File: src/rtl/sample_clock_ctrl.sv
// Power-of-two sample clock divider plus break-before-make one-hot select for the glitch-free clock mux.
// All outputs registered; requests held off (cfg_ready=0) during a switch. SAMPLE_CLK_STOP_EN adds a stop code.
module sample_clock_ctrl #(
  parameter int NUM_CLOCKS = 4,
  parameter int RATE_W     = 3
) (
  input  logic                  clk,
  input  logic                  rst,
  input  logic                  cfg_valid,
  input  logic [RATE_W-1:0]     cfg_rate,
  output logic                  cfg_ready,
  output logic                  cfg_err,
  output logic [NUM_CLOCKS-1:0] div_clk,
  output logic [NUM_CLOCKS-1:0] clk_select,
  output logic [RATE_W-1:0]     cur_rate,
  output logic                  switching
);

  localparam int DW = NUM_CLOCKS + 3;
  localparam logic [RATE_W-1:0] STOP = RATE_W'(NUM_CLOCKS);

  typedef enum logic [1:0] {ACTIVE, DROP, ARM} state_t;

  state_t                  state, state_n;
  logic [DW-1:0]           drain, drain_n;
  logic [RATE_W-1:0]       new_rate, new_rate_n;
  logic [RATE_W-1:0]       cur_rate_n;
  logic [NUM_CLOCKS-1:0]   clk_select_n;
  logic                    cfg_err_n;
  logic                    accept;
  logic                    rate_ok;

  function automatic logic [NUM_CLOCKS-1:0] onehot(input logic [RATE_W-1:0] r);
    onehot = '0;
    for (int i = 0; i < NUM_CLOCKS; i++)
      if (r == RATE_W'(i)) onehot[i] = 1'b1;
  endfunction

  // Drain is four periods of clock k, loaded as a terminal count (length - 1).
  function automatic logic [DW-1:0] drain_len(input logic [RATE_W-1:0] r);
    drain_len = '0;
    for (int i = 0; i < NUM_CLOCKS; i++)
      if (r == RATE_W'(i)) drain_len = DW'((1 << (i + 3)) - 1);
  endfunction

  assign accept = cfg_valid & cfg_ready;

`ifdef SAMPLE_CLK_STOP_EN
  assign rate_ok = (cfg_rate < STOP) || (cfg_rate == STOP);
`else
  assign rate_ok = (cfg_rate < STOP);
`endif

  always_ff @(posedge clk or posedge rst) begin
    if (rst) div_clk <= '0;
    else     div_clk <= div_clk + NUM_CLOCKS'(1);
  end

  always_comb begin
    state_n      = state;
    drain_n      = drain;
    new_rate_n   = new_rate;
    cur_rate_n   = cur_rate;
    clk_select_n = clk_select;
    cfg_err_n    = 1'b0;
    case (state)
      ACTIVE: begin
        if (accept) begin
          if (!rate_ok) begin
            cfg_err_n = 1'b1;
          end else if (cfg_rate != cur_rate) begin
`ifdef SAMPLE_CLK_STOP_EN
            if (cur_rate == STOP) begin
              // Nothing is driving the mux, so there is nothing to drain.
              state_n      = ARM;
              clk_select_n = onehot(cfg_rate);
              cur_rate_n   = cfg_rate;
              drain_n      = drain_len(cfg_rate);
            end else
`endif
            begin
              state_n      = DROP;
              clk_select_n = '0;
              drain_n      = drain_len(cur_rate);
              new_rate_n   = cfg_rate;
            end
          end
        end
      end
      DROP: begin
        if (drain == '0) begin
          cur_rate_n   = new_rate;
          clk_select_n = onehot(new_rate);
`ifdef SAMPLE_CLK_STOP_EN
          if (new_rate == STOP) state_n = ACTIVE;
          else
`endif
          begin
            state_n = ARM;
            drain_n = drain_len(new_rate);
          end
        end else begin
          drain_n = drain - DW'(1);
        end
      end
      ARM: begin
        if (drain == '0) state_n = ACTIVE;
        else             drain_n = drain - DW'(1);
      end
      default: state_n = ACTIVE;
    endcase
  end

  always_ff @(posedge clk or posedge rst) begin
    if (rst) begin
      state      <= ACTIVE;
      drain      <= '0;
      new_rate   <= '0;
      cur_rate   <= '0;
      clk_select <= NUM_CLOCKS'(1);
      cfg_err    <= 1'b0;
      cfg_ready  <= 1'b1;
      switching  <= 1'b0;
    end else begin
      state      <= state_n;
      drain      <= drain_n;
      new_rate   <= new_rate_n;
      cur_rate   <= cur_rate_n;
      clk_select <= clk_select_n;
      cfg_err    <= cfg_err_n;
      cfg_ready  <= (state_n == ACTIVE);
      switching  <= (state_n != ACTIVE);
    end
  end

endmodule

File: config.mk
export PLATFORM = ihp-sg13g2
export DESIGN_NAME = sample_clock_ctrl
export DESIGN_NICKNAME = d
export VERILOG_FILES = /design/src/rtl/sample_clock_ctrl.sv
export SDC_FILE = /design/constraint.sdc
export NUM_CORES = 1
export LEC_CHECK = 0
export ABC_AREA = 0
export BUFFER_PORTS_ARGS = -buffer_cell sg13g2_buf_4
export CAP_MARGIN = 40
export CORE_MARGIN = 25
export CORE_UTILIZATION = 50
export DETAILED_ROUTE_END_ITERATION = 10
export GPL_TIMING_DRIVEN = 0
export PLACE_DENSITY_LB_ADDON = 0.3
export SLEW_MARGIN = 20
export SYNTH_ARGS = -nofsm -noshare
export SYNTH_HDL_FRONTEND = slang
export SYNTH_SLANG_ARGS = --single-unit
export TNS_END_PERCENT = 100
File: constraint.sdc
create_clock -name clk -period 1.5 [get_ports clk]
set_clock_uncertainty 0.1 [all_clocks]
set_input_delay 0.225 -clock clk [delete_from_list [all_inputs] [get_ports clk]]
set_output_delay 0.225 -clock clk [all_outputs]
set_load 0.05 [all_outputs]
File: ihp-sg13g2_excerpts/config.mk
# Excerpt of ihp-sg13g2/config.mk
# The design's config.mk overrides what is set with ?=.
export DONT_USE_CELLS += \
sg13g2_lgcp_1 \
sg13g2_sighold \
sg13g2_slgcp_1 \
sg13g2_dfrbp_2
export IO_PLACER_V ?= Metal2
export IO_PLACER_H ?= Metal3
export CORE_MARGIN ?= 17.5
export PLACE_DENSITY ?= 0.65
export MIN_ROUTING_LAYER    ?= Metal2
export MAX_ROUTING_LAYER    ?= Metal5
File: ihp-sg13g2_excerpts/tech.lef
# Excerpt of ihp-sg13g2/lef/sg13g2_tech.lef
LAYER Metal1
  TYPE ROUTING ;
  DIRECTION HORIZONTAL ;
  PITCH 0.42 ;
  WIDTH 0.16 ;
END Metal1
LAYER Metal2
  TYPE ROUTING ;
  DIRECTION VERTICAL ;
  PITCH 0.48 ;
  WIDTH 0.20 ;
END Metal2
LAYER Metal3
  TYPE ROUTING ;
  DIRECTION HORIZONTAL ;
  PITCH 0.42 ;
  WIDTH 0.20 ;
END Metal3
LAYER Metal4
  TYPE ROUTING ;
  DIRECTION VERTICAL ;
  PITCH 0.48 ;
  WIDTH 0.20 ;
END Metal4
LAYER Metal5
  TYPE ROUTING ;
  DIRECTION HORIZONTAL ;
  PITCH 0.42 ;
  WIDTH 0.20 ;
END Metal5
# Excerpt of ihp-sg13g2/lef/sg13g2_stdcell.lef
SITE CoreSite
  CLASS CORE ;
  SIZE 0.48 BY 3.78 ;
END CoreSite
File: ihp-sg13g2_excerpts/setRC.tcl
# Excerpt of ihp-sg13g2/setRC.tcl
# kohm/um and pF/um, for estimates until the routed wires are extracted.
set_layer_rc -layer Metal2 -resistance 2.53519E-03 -capacitance 1.69121E-04
set_layer_rc -layer Metal3 -resistance 1.54329E-03 -capacitance 1.82832E-04
set_layer_rc -layer Metal4 -resistance 6.31424E-04 -capacitance 1.66454E-04
set_layer_rc -layer Metal5 -resistance 6.84051E-04 -capacitance 8.57431E-05
set_wire_rc -signal -resistance 2.07259E-03 -capacitance 1.73072E-04
set_wire_rc -clock -resistance 2.48603E-03 -capacitance 1.44812E-04
File: ihp-sg13g2_excerpts/cells.lib
/* An excerpt, not the whole library; the values are those that the flow read. Cells: for some kinds
   of gate, the type with the most instances after synthesis (run 1). It also covers part of the
   worst setup path after synthesis (run 1). Some of that path's arcs have their delay table, in
   full. Where several tables fit an arc's edges, the slowest sets its delay; tables that set no
   delay on this path are left out. Further tables are examples, with their first few index points
   only. Other cells, attributes and tables are omitted. */
/* ihp-sg13g2/lib/sg13g2_stdcell_typ_1p20V_25C.lib */
library (sg13g2_stdcell_typ_1p20V_25C) {
  delay_model : table_lookup;
  capacitive_load_unit (1,pf);
  leakage_power_unit : "1pW";
  time_unit : "1ns";
  voltage_unit : "1V";
  nom_temperature : 25;
  nom_voltage : 1.2;
  operating_conditions (sg13g2_stdcell_typ_1p20V_25C) {
    process : 1;
    temperature : 25;
    voltage : 1.2;
  }
  power_lut_template (POWER_7x7ds1) {
    variable_1 : input_transition_time;
    variable_2 : total_output_net_capacitance;
  }
  lu_table_template (TIMING_DELAY_7x7ds1) {
    variable_1 : input_net_transition;
    variable_2 : total_output_net_capacitance;
  }
  power_lut_template (passive_POWER_7x1ds1) {
    variable_1 : input_transition_time;
  }
  cell (sg13g2_a221oi_1) {
    area : 14.5152;
    pin (Y) {
      direction : "output";
      function : "!((A1*A2)+(B1*B2)+C1)";
      max_capacitance : 0.3;
      timing () {
        related_pin : "A1";
        timing_sense : negative_unate;
        timing_type : combinational;
        when : "(A2 * B1 * !B2 * !C1)";
        cell_rise (TIMING_DELAY_7x7ds1) {
          index_1 ("0.0186, 0.0966, 0.174, 0.3294, 0.6408, 1.263, 2.5074");
          index_2 ("0.001, 0.0234, 0.039, 0.0648, 0.108, 0.18, 0.3");
          values ( \
            "0.10679, 0.30735, 0.444921, 0.671691, 1.05128, 1.68375, 2.7378", \
            "0.135137, 0.3378, 0.475713, 0.703604, 1.08316, 1.71695, 2.77014", \
            "0.154811, 0.360753, 0.498959, 0.72667, 1.1073, 1.73988, 2.79421", \
            "0.183059, 0.401952, 0.541986, 0.770378, 1.15091, 1.784, 2.83895", \
            "0.219355, 0.471195, 0.61993, 0.854234, 1.2376, 1.87153, 2.92674", \
            "0.256057, 0.574737, 0.74316, 0.998888, 1.39894, 2.04265, 3.09675", \
            "0.29415, 0.717137, 0.92849, 1.22462, 1.67253, 2.3567, 3.43885" \
          );
        }
      }
    }
    pin (A1) {
      direction : "input";
      capacitance : 0.00296655;
    }
    pin (A2) {
      direction : "input";
      capacitance : 0.00300247;
    }
    pin (B1) {
      direction : "input";
      capacitance : 0.00292453;
    }
    pin (B2) {
      direction : "input";
      capacitance : 0.00302059;
    }
    pin (C1) {
      direction : "input";
      capacitance : 0.0028559;
    }
  }
  cell (sg13g2_dfrbpq_1) {
    area : 48.9888;
    cell_leakage_power : 510.516;
    pin (Q) {
      direction : "output";
      function : "IQ";
      max_capacitance : 0.3;
      timing () {
        related_pin : "CLK";
        timing_sense : non_unate;
        timing_type : rising_edge;
        cell_rise (TIMING_DELAY_7x7ds1) {
          index_1 ("0.0186, 0.0966, 0.174, 0.3294, 0.6408, 1.263, 2.5074");
          index_2 ("0.001, 0.0234, 0.039, 0.0648, 0.108, 0.18, 0.3");
          values ( \
            "0.156312, 0.221556, 0.264872, 0.336742, 0.456284, 0.655461, 0.98727", \
            "0.193883, 0.259702, 0.303134, 0.374646, 0.494267, 0.693571, 1.02603", \
            "0.219552, 0.28525, 0.328671, 0.400172, 0.519756, 0.718981, 1.05283", \
            "0.258003, 0.323679, 0.367198, 0.438686, 0.558207, 0.75734, 1.0894", \
            "0.313349, 0.378983, 0.422406, 0.494019, 0.613563, 0.812697, 1.14462", \
            "0.389671, 0.455303, 0.498808, 0.570266, 0.689911, 0.889149, 1.22102", \
            "0.492522, 0.55849, 0.601935, 0.673454, 0.793027, 0.992345, 1.32417" \
          );
        }
      }
    }
    pin (CLK) {
      direction : "input";
      capacitance : 0.00276968;
      internal_power () {
        rise_power (passive_POWER_7x1ds1) {
          index_1 ("0.0186, 0.0966, 0.174");
          values ( \
            "0.0110468, 0.0106605, 0.0106869" \
          );
        }
      }
    }
    pin (D) {
      direction : "input";
      capacitance : 0.00141962;
    }
    pin (RESET_B) {
      direction : "input";
      capacitance : 0.00508666;
    }
    ff (IQ,IQN) {
      clear : "RESET_B'";
      clocked_on : "CLK";
      next_state : "D";
    }
  }
  cell (sg13g2_inv_1) {
    area : 5.4432;
    cell_leakage_power : 63.0032;
    pin (Y) {
      direction : "output";
      function : "!(A)";
      max_capacitance : 0.3;
    }
    pin (A) {
      direction : "input";
      capacitance : 0.00286745;
    }
  }
  cell (sg13g2_mux2_1) {
    area : 18.144;
    cell_leakage_power : 246.339;
    pin (X) {
      direction : "output";
      function : "(!S*A0)+(S*A1)";
      max_capacitance : 0.3;
      internal_power () {
        related_pin : "S";
        rise_power (POWER_7x7ds1) {
          index_1 ("0.0186, 0.0966, 0.174");
          index_2 ("0.001, 0.0234, 0.039");
          values ( \
            "0.00907677, 0.00945737, 0.00948487", \
            "0.00898543, 0.00934673, 0.00940513", \
            "0.00895423, 0.00924473, 0.00930633" \
          );
        }
      }
    }
    pin (A0) {
      direction : "input";
      capacitance : 0.00278055;
    }
    pin (A1) {
      direction : "input";
      capacitance : 0.00288461;
    }
    pin (S) {
      direction : "input";
      capacitance : 0.00505031;
    }
  }
  cell (sg13g2_o21ai_1) {
    area : 9.072;
    cell_leakage_power : 126.64;
    pin (Y) {
      direction : "output";
      function : "!((A1+A2)*B1)";
      max_capacitance : 0.3;
    }
    pin (A1) {
      direction : "input";
      capacitance : 0.00337155;
    }
    pin (A2) {
      direction : "input";
      capacitance : 0.0033406;
    }
    pin (B1) {
      direction : "input";
      capacitance : 0.00320963;
    }
  }
}
## Cells and area after synthesis (run 1), for the excerpt's cell types

Cells by type:

| cell | number | total area (um^2) |
|---|---|---|
| dfrbpq_1 | 26 | 1273.7 |
| o21ai_1 | 12 | 108.9 |
| mux2_1 | 9 | 163.3 |
| inv_1 | 9 | 49.0 |
| a221oi_1 | 2 | 29.0 |
| types not in the excerpt (20) | 66 | 664.0 |
| all cells | 124 | 2287.8 |

## Worst setup path after synthesis (run 1), arc by arc

Ideal clock, no wire load.

- Kind: reg2reg
- Clock arrival at the launching flip-flop: 0.0000 ns

Arc by arc:

| cell | arc | transitions | input transition (ns) | load capacitance (pF) | arc delay (ns) | arrival at the output (ns) |
|---|---|---|---|---|---|---|
| dfrbpq_1 | CLK -> Q | rise -> rise | 0.0000 | 0.0659 | 0.3307 | 0.3307 |
| xnor2_1 | A -> Y | rise -> rise | 0.2734 | 0.0031 | 0.1513 | 0.4820 |
| nand3b_1 | B -> Y | rise -> fall | 0.0840 | 0.0084 | 0.1243 | 0.6063 |
| a221oi_1 | A1 -> Y | fall -> rise | 0.1004 | 0.0068 | 0.1884 | 0.7947 |
| buf_4 | A -> X | rise -> rise | 0.1549 | 0.0325 | 0.1616 | 0.9563 |
| a21o_1 | B1 -> X | rise -> rise | 0.0542 | 0.0028 | 0.0740 | 1.0303 |
| a21o_1 | A2 -> X | rise -> rise | 0.0297 | 0.0014 | 0.0907 | 1.1210 |

- Data arrival time: 1.1210 ns
- Required time: 1.2832 ns
- Slack: 0.1622 ns

==> flow_summary.ini, run 1 <==
[yosys]
synth_fp_nets = 130
ys_seq_elements = 26
netlist_instances = 124
yosysTopAreaCell = dfrbpq_1
synth.most_common_cell = dfrbpq_1
avgSynthCellArea_sq_um = 18.5
ys_warn_count = 1
synth.cell_area_sq_mm = 0.00229
synth_commonest_cells = dfrbpq_1, o21ai_1, inv_1, mux2_1, a21oi_1
synth_cell_types = 25
synth_top_area_share_pct = 55.7
synth_area_leaders = dfrbpq_1, mux2_1, o21ai_1
ys.flop_type = dfrbpq_1
ys_seq_area_share_pct = 55.7

[hold_path]
hp-start = cfg_rate[2]
min-delay-path-class = in -> reg
hold_depth = 3

[critical_path]
path_cells = xnor2_1 -> nand3b_1 -> a221oi_1 -> buf_4 -> buf_2 -> a21o_1 -> a21o_1
path_class = reg -> reg
arrival_ns = 1.41
reg2reg_depth = 7
crit_cells = 7
required_ns = 1.50
cp_slowest_cell = dfrbpq_1
setup.worst_path.end = drain[1]
crit_fanout = 8
end_kind = flop
cpPeakStageDelay_ns = 0.26
cp.buffers_inverters = 2
rr_endpoint = drain[1]
crit_path_start_kind = flop
crit_top_cell = a21o_1
crit_start = cur_rate[1]
rrSetupSlack_ns = 0.09
r2r-start = cur_rate[1]
crit_family = compound AO/OA/AOI/OAI gates

[floorplanning]
nWellTaps = 0
dieArea_sq_mm = 0.0138
rows = 17
core_area_sq_mm = 0.00432
die_w_um = 118
die-height_um = 118
start_util_pct = 53.0
io_pins = 20

[final_layout]
multi_input_area_sq_um = 973
instances_no_fill = 159
fillerInstances = 228
area_delta_synth_final_pct = 18.4
finalNetCount = 165
n_antenna_cell = 0
drive_gt1_share_pct = 20.8
ff_latch_area_sq_mm = 0.00127

[routing]
drc = 0
wl_um = 3890
route.metal4.wl_um = 54
vias = 986
drt_iter0_drc = 89
routedWlPerCell_um = 24.5
first_pass_iters = 4
vias_per_cell = 6.20
wl_metal2_um = 2130
wl_metal3_um = 1700
ant_nets = 0

[global_routing]
antenna_found_initial = 0
grt_pass1_vias = 1080
grt_pass1_wl_um = 6720
track_usage_pct = 4.33
grt_max_degree = 9
gr-total-overflow = 0

[pwr]
p_leak_nw = 114
peakVddDrop_uv = 5710
powerDensity_mw_per_mm2 = 926

[sta]
slew_headroom_pct = 88.8
maxSlewViolCount = 0
hold_viol = 0
layout_setup_ws_ns = 0.0927
fin_tns_setup_ns = 0
drv_fanout = 0
fin_crit_sh_pct = 93.8
final-setup-viol-count = 0
fin_crit_ns = 1.41
max_freq_mhz = 711
worst_pin_slew_ns = 0.280
grt_setup_unrepaired = false

[clock_network]
clkSlewWorstSetupHoldPaths_ns = 0.07
ctsLongestPathBuffers = 2
clk_latency_ns = 0.21
cts_sinks = 26
htree_levels = 2
root_buffer = buf_2
cts_tree = built
cts_buffers = 5

[placement]
preCtsSetupSlack_ns = -0.0772
dpl.cell_count = 148
dp_hpwl_um = 2990
port_buffers = 19
place_congestion = 0.499

[status]
outcome = finished, final reports clean

[run]
max_cap_viol_count = 0
-- worst min path at each step --
stage                       endpoint  slack (ns)
final                        cfg_err        0.09
after global routing         cfg_err        0.07
after CTS                    cfg_err        0.08
after detailed placement  div_clk[3]        0.18
after global placement    div_clk[3]        0.18
after floorplan             drain[6]        0.17
-- sequential cells by signal (all words and copies together) (netlist names) --
name	count
state	2
drain	7
clk_select	4
switching	1
cfg_err	1
div_clk	4
new_rate	3
cur_rate	3
cfg_ready	1
-- power by group --
part           switching, W  internal, W
sequential         0.000146      0.00123
clock              0.000139    0.0000711
combinational      0.000510     0.000412
total              0.000795      0.00171
-- cell families after synthesis --
| logic type | after synthesis | share of synthesized area, % |
|---|---|---|
| compound gates | 27 | 11.7 |
| xor+xnor | 5 | 3.17 |
| buf+inv | 10 | 2.78 |
| flops | 26 | 55.7 |
| mux | 10 | 8.01 |
| simple gates | 46 | 18.6 |
-- metal layers --
layer	share of wire [%]	up-vias	track usage, %
Metal3	44	12	6.73
Metal4	1.4	0	0
Metal1	-	523	-
Metal2	55	451	11.1
Metal5	0	-	0
-- through the flow --
stage / utilization (%) / instance area [sq um] / hold WS, ns / total power (W)
6_report: 62.7 / 2710 / 0.0862 / 0.00251
5_1_grt: 62.7 / 2710 / 0.0735 / 0.00267
4_1_cts: 61.8 / 2670 / 0.0822 / 0.00248
3_5_place_dp: 60.2 / 2600 / 0.178 / 0.00228
3_3_place_gp: 59.4 / 2560 / 0.176 / 0.00224
2_1_floorplan: - / 2290 / 0.175 / 0.00201
-- area by class of cell --
type | count | area share [%]
Clock buffer | 5 | 1.67
Timing Repair Buffer | 28 | 12.7
Inverter | 9 | 1.81
Buffer | 1 | 0.536
Multi-Input combinational cell | 88 | 35.9
Clock inverter | 2 | 0.402
Sequential cell | 26 | 47.0
-- tightest hold or removal path: stages --
cell,delay (ns)
buf_4,0.06
inv_1,0.03
nor4_1,0.04
-- placed cells by master, fill, tap and decap left out, types with 4 or more instances in the layout --
cell      synthesis  layout
o21ai_1          12      12
nand2b_1          5       5
mux2_1            9       9
xnor2_1           4       4
inv_1             9      11
nor2b_1           4       4
buf_4             1      20
buf_2             0       6
and2_1            5       5
nor2_1            7       7
dfrbpq_1         26      26
nor3_1            7       6
buf_1             0       8
a21oi_1           8       8
nand2_1           5       4
-- repair_timing --
action | in CTS | in global routing
hold endpoints to repair | 0 | 0
gates cloned | 0 | 0
pin swaps | 1 | 2
gates resized for setup | 0 | 4
setup buffers | 2 | 2
endpoints found under the setup margin | 5 | 9
hold buffers | 0 | 0
No activity file was read; power rests on OpenSTA's default activity.
==> inputs of run 2 (changes only) <==
Settings changed: BUFFER_PORTS_ARGS -buffer_cell sg13g2_buf_4 to not set, CORE_MARGIN 25 to not set, DONT_BUFFER_PORTS set to 1.
==> run 2 against run 1 <==
  * Flip-flop and latch count unchanged
  * Die area decreased by 24%
  * First-iteration DRC count decreased by 38%
  * Power decreased by 2.8%
  * Sequential power increased by 7%
  * Global-route usage increased by 0.72 points
  * Sequential share of layout area increased by 5.0 points
  * Hold slack got worse by 0.055 ns
  * Core utilization decreased by 5.8 points
  * Final cell count decreased by 11%
  * Largest cell class unchanged
==> flow_summary.ini, run 2 (synthesis results as in run 1) <==
[status]
outcome = finished, final reports clean

[global_routing]
gr-total-overflow = 0
antenna_found_initial = 0
grt_pass1_wl_um = 5860
grt_pass1_vias = 925
grt_max_degree = 9
track_usage_pct = 5.05

[clock_network]
htree_levels = 2
cts_tree = built
clk_latency_ns = 0.20
cts_buffers = 5
root_buffer = buf_2
cts_sinks = 26
ctsLongestPathBuffers = 2
clkSlewWorstSetupHoldPaths_ns = 0.07

[floorplanning]
io_pins = 20
dieArea_sq_mm = 0.0105
start_util_pct = 53.0
rows = 17
nWellTaps = 0
die-height_um = 103
die_w_um = 103
core_area_sq_mm = 0.00432

[hold_path]
min-delay-path-class = in -> reg

[pwr]
peakVddDrop_uv = 5220
p_leak_nw = 128
powerDensity_mw_per_mm2 = 992

[routing]
vias_per_cell = 6.44
ant_nets = 0
drc = 0
first_pass_iters = 4
wl_um = 3570
drt_iter0_drc = 55
vias = 908
routedWlPerCell_um = 25.3

[critical_path]
cpPeakStageDelay_ns = 0.30
cp_slowest_cell = dfrbpq_2
crit_path_start_kind = flop
crit_fanout = 8
required_ns = 1.49
crit_top_cell = a21o_1
path_cells = xnor2_1 -> nand3b_1 -> a221oi_1 -> buf_4 -> buf_8 -> a21o_1 -> a21o_1
arrival_ns = 1.40
path_class = reg -> reg
end_kind = flop

[final_layout]
instances_no_fill = 141
final_common_cell = dfrbpq_1
regMostFlops = drain
finalNetCount = 147
drive_gt1_share_pct = 11.3
area_delta_synth_final_pct = 7.38
ff_latch_area_sq_mm = 0.00128
multi_input_area_sq_um = 960
final_cell_mix = dfrbpq_1, o21ai_1, inv_1
fin_area_sq_mm = 0.00246
n_antenna_cell = 0
fillerInstances = 230
reg_top3 = drain: 7 flops, clk_select: 4 flops, div_clk: 4 flops
largest_reg_flops = 7

[sta]
worst_pin_slew_ns = 0.319
fin_crit_sh_pct = 94.0
grt_setup_unrepaired = false
drv_fanout = 0
fin_tns_setup_ns = 0
hold_ws_ns = 0.0312
slew_headroom_pct = 87.3
hold_viol = 0
final-setup-viol-count = 0
max_freq_mhz = 709
maxSlewViolCount = 0
fin_crit_ns = 1.41

[placement]
placed_area_sq_mm = 0.00232
dp_hpwl_um = 2600
port_buffers = 0
dpl.cell_count = 129
place_congestion = 0.479

[run]
max_cap_viol_count = 0
-- run 2: worst max-delay path: cells and delay by family (launching register included) --
| family | cells | cell delay [ns] |
|---|---|---|
| AOI/OAI and AO/OA | 3 | 0.38 |
| DFF | 1 | 0.30 |
| buffers and inverters | 2 | 0.23 |
| and+or+nand+nor | 1 | 0.16 |
| xor gates and xnor gates | 1 | 0.13 |
-- run 2: per-stage QoR --
| step | total power [W] | util, % | setup WS, ns |
|---|---|---|---|
| 2_1_floorplan | 0.00201 | - | 0.162 |
| 3_3_place_gp | 0.00214 | 53.0 | 0.00872 |
| 3_5_place_dp | 0.00217 | 53.8 | -0.160 |
| 4_1_cts | 0.00239 | 56.0 | 0.00220 |
| 5_1_grt | 0.00257 | 56.9 | 0.0131 |
| 6_report | 0.00244 | 56.9 | 0.0896 |
-- run 2: final cells by class --
type / instances / share of cell area [%]
sequential: 26 / 52.0
buffer: 1 / 0.591
clock inverter: 2 / 0.443
clock buffer: 5 / 1.85
multi-input combinational: 88 / 39.1
timing repair buffer: 10 / 4.06
inverter: 9 / 1.99
-- run 2: timing repair --
action | in CTS | in global routing
gates resized for setup | 3 | 5
endpoints found under the hold margin | 1 | 0
hold buffers | 1 | 0
setup buffers | 2 | 2
endpoints found under the setup margin | 5 | 9
pin swaps | 2 | 4
-- run 2: path summary, 6_finish.rpt --
check / slack [ns] / end / cells after the start / start
min in group asynchronous: 0.20 / new_rate[1] / 2 / rst
max reg2reg: 0.09 / drain[1] / 7 / cur_rate[0]
max: 0.09 / drain[1] / 7 / cur_rate[0]
min: 0.03 / cfg_err / 2 / cfg_valid
min reg2reg: 0.22 / drain[6] / 2 / drain[6]
max in group asynchronous: 0.56 / clk_select[0] / 4 / rst
-- run 2: where the power goes --
group,internal (W),switching (W)
Combinational,0.000355,0.000397
Clock,0.0000710,0.000133
Sequential,0.00124,0.000246
-- run 2: layer usage --
metal,global-route usage (%),wire length [um],vias up
Metal5,0,0,-
Metal4,0,86,0
Metal3,8.19,1690,18
Metal2,12.6,1800,404
Metal1,-,-,486
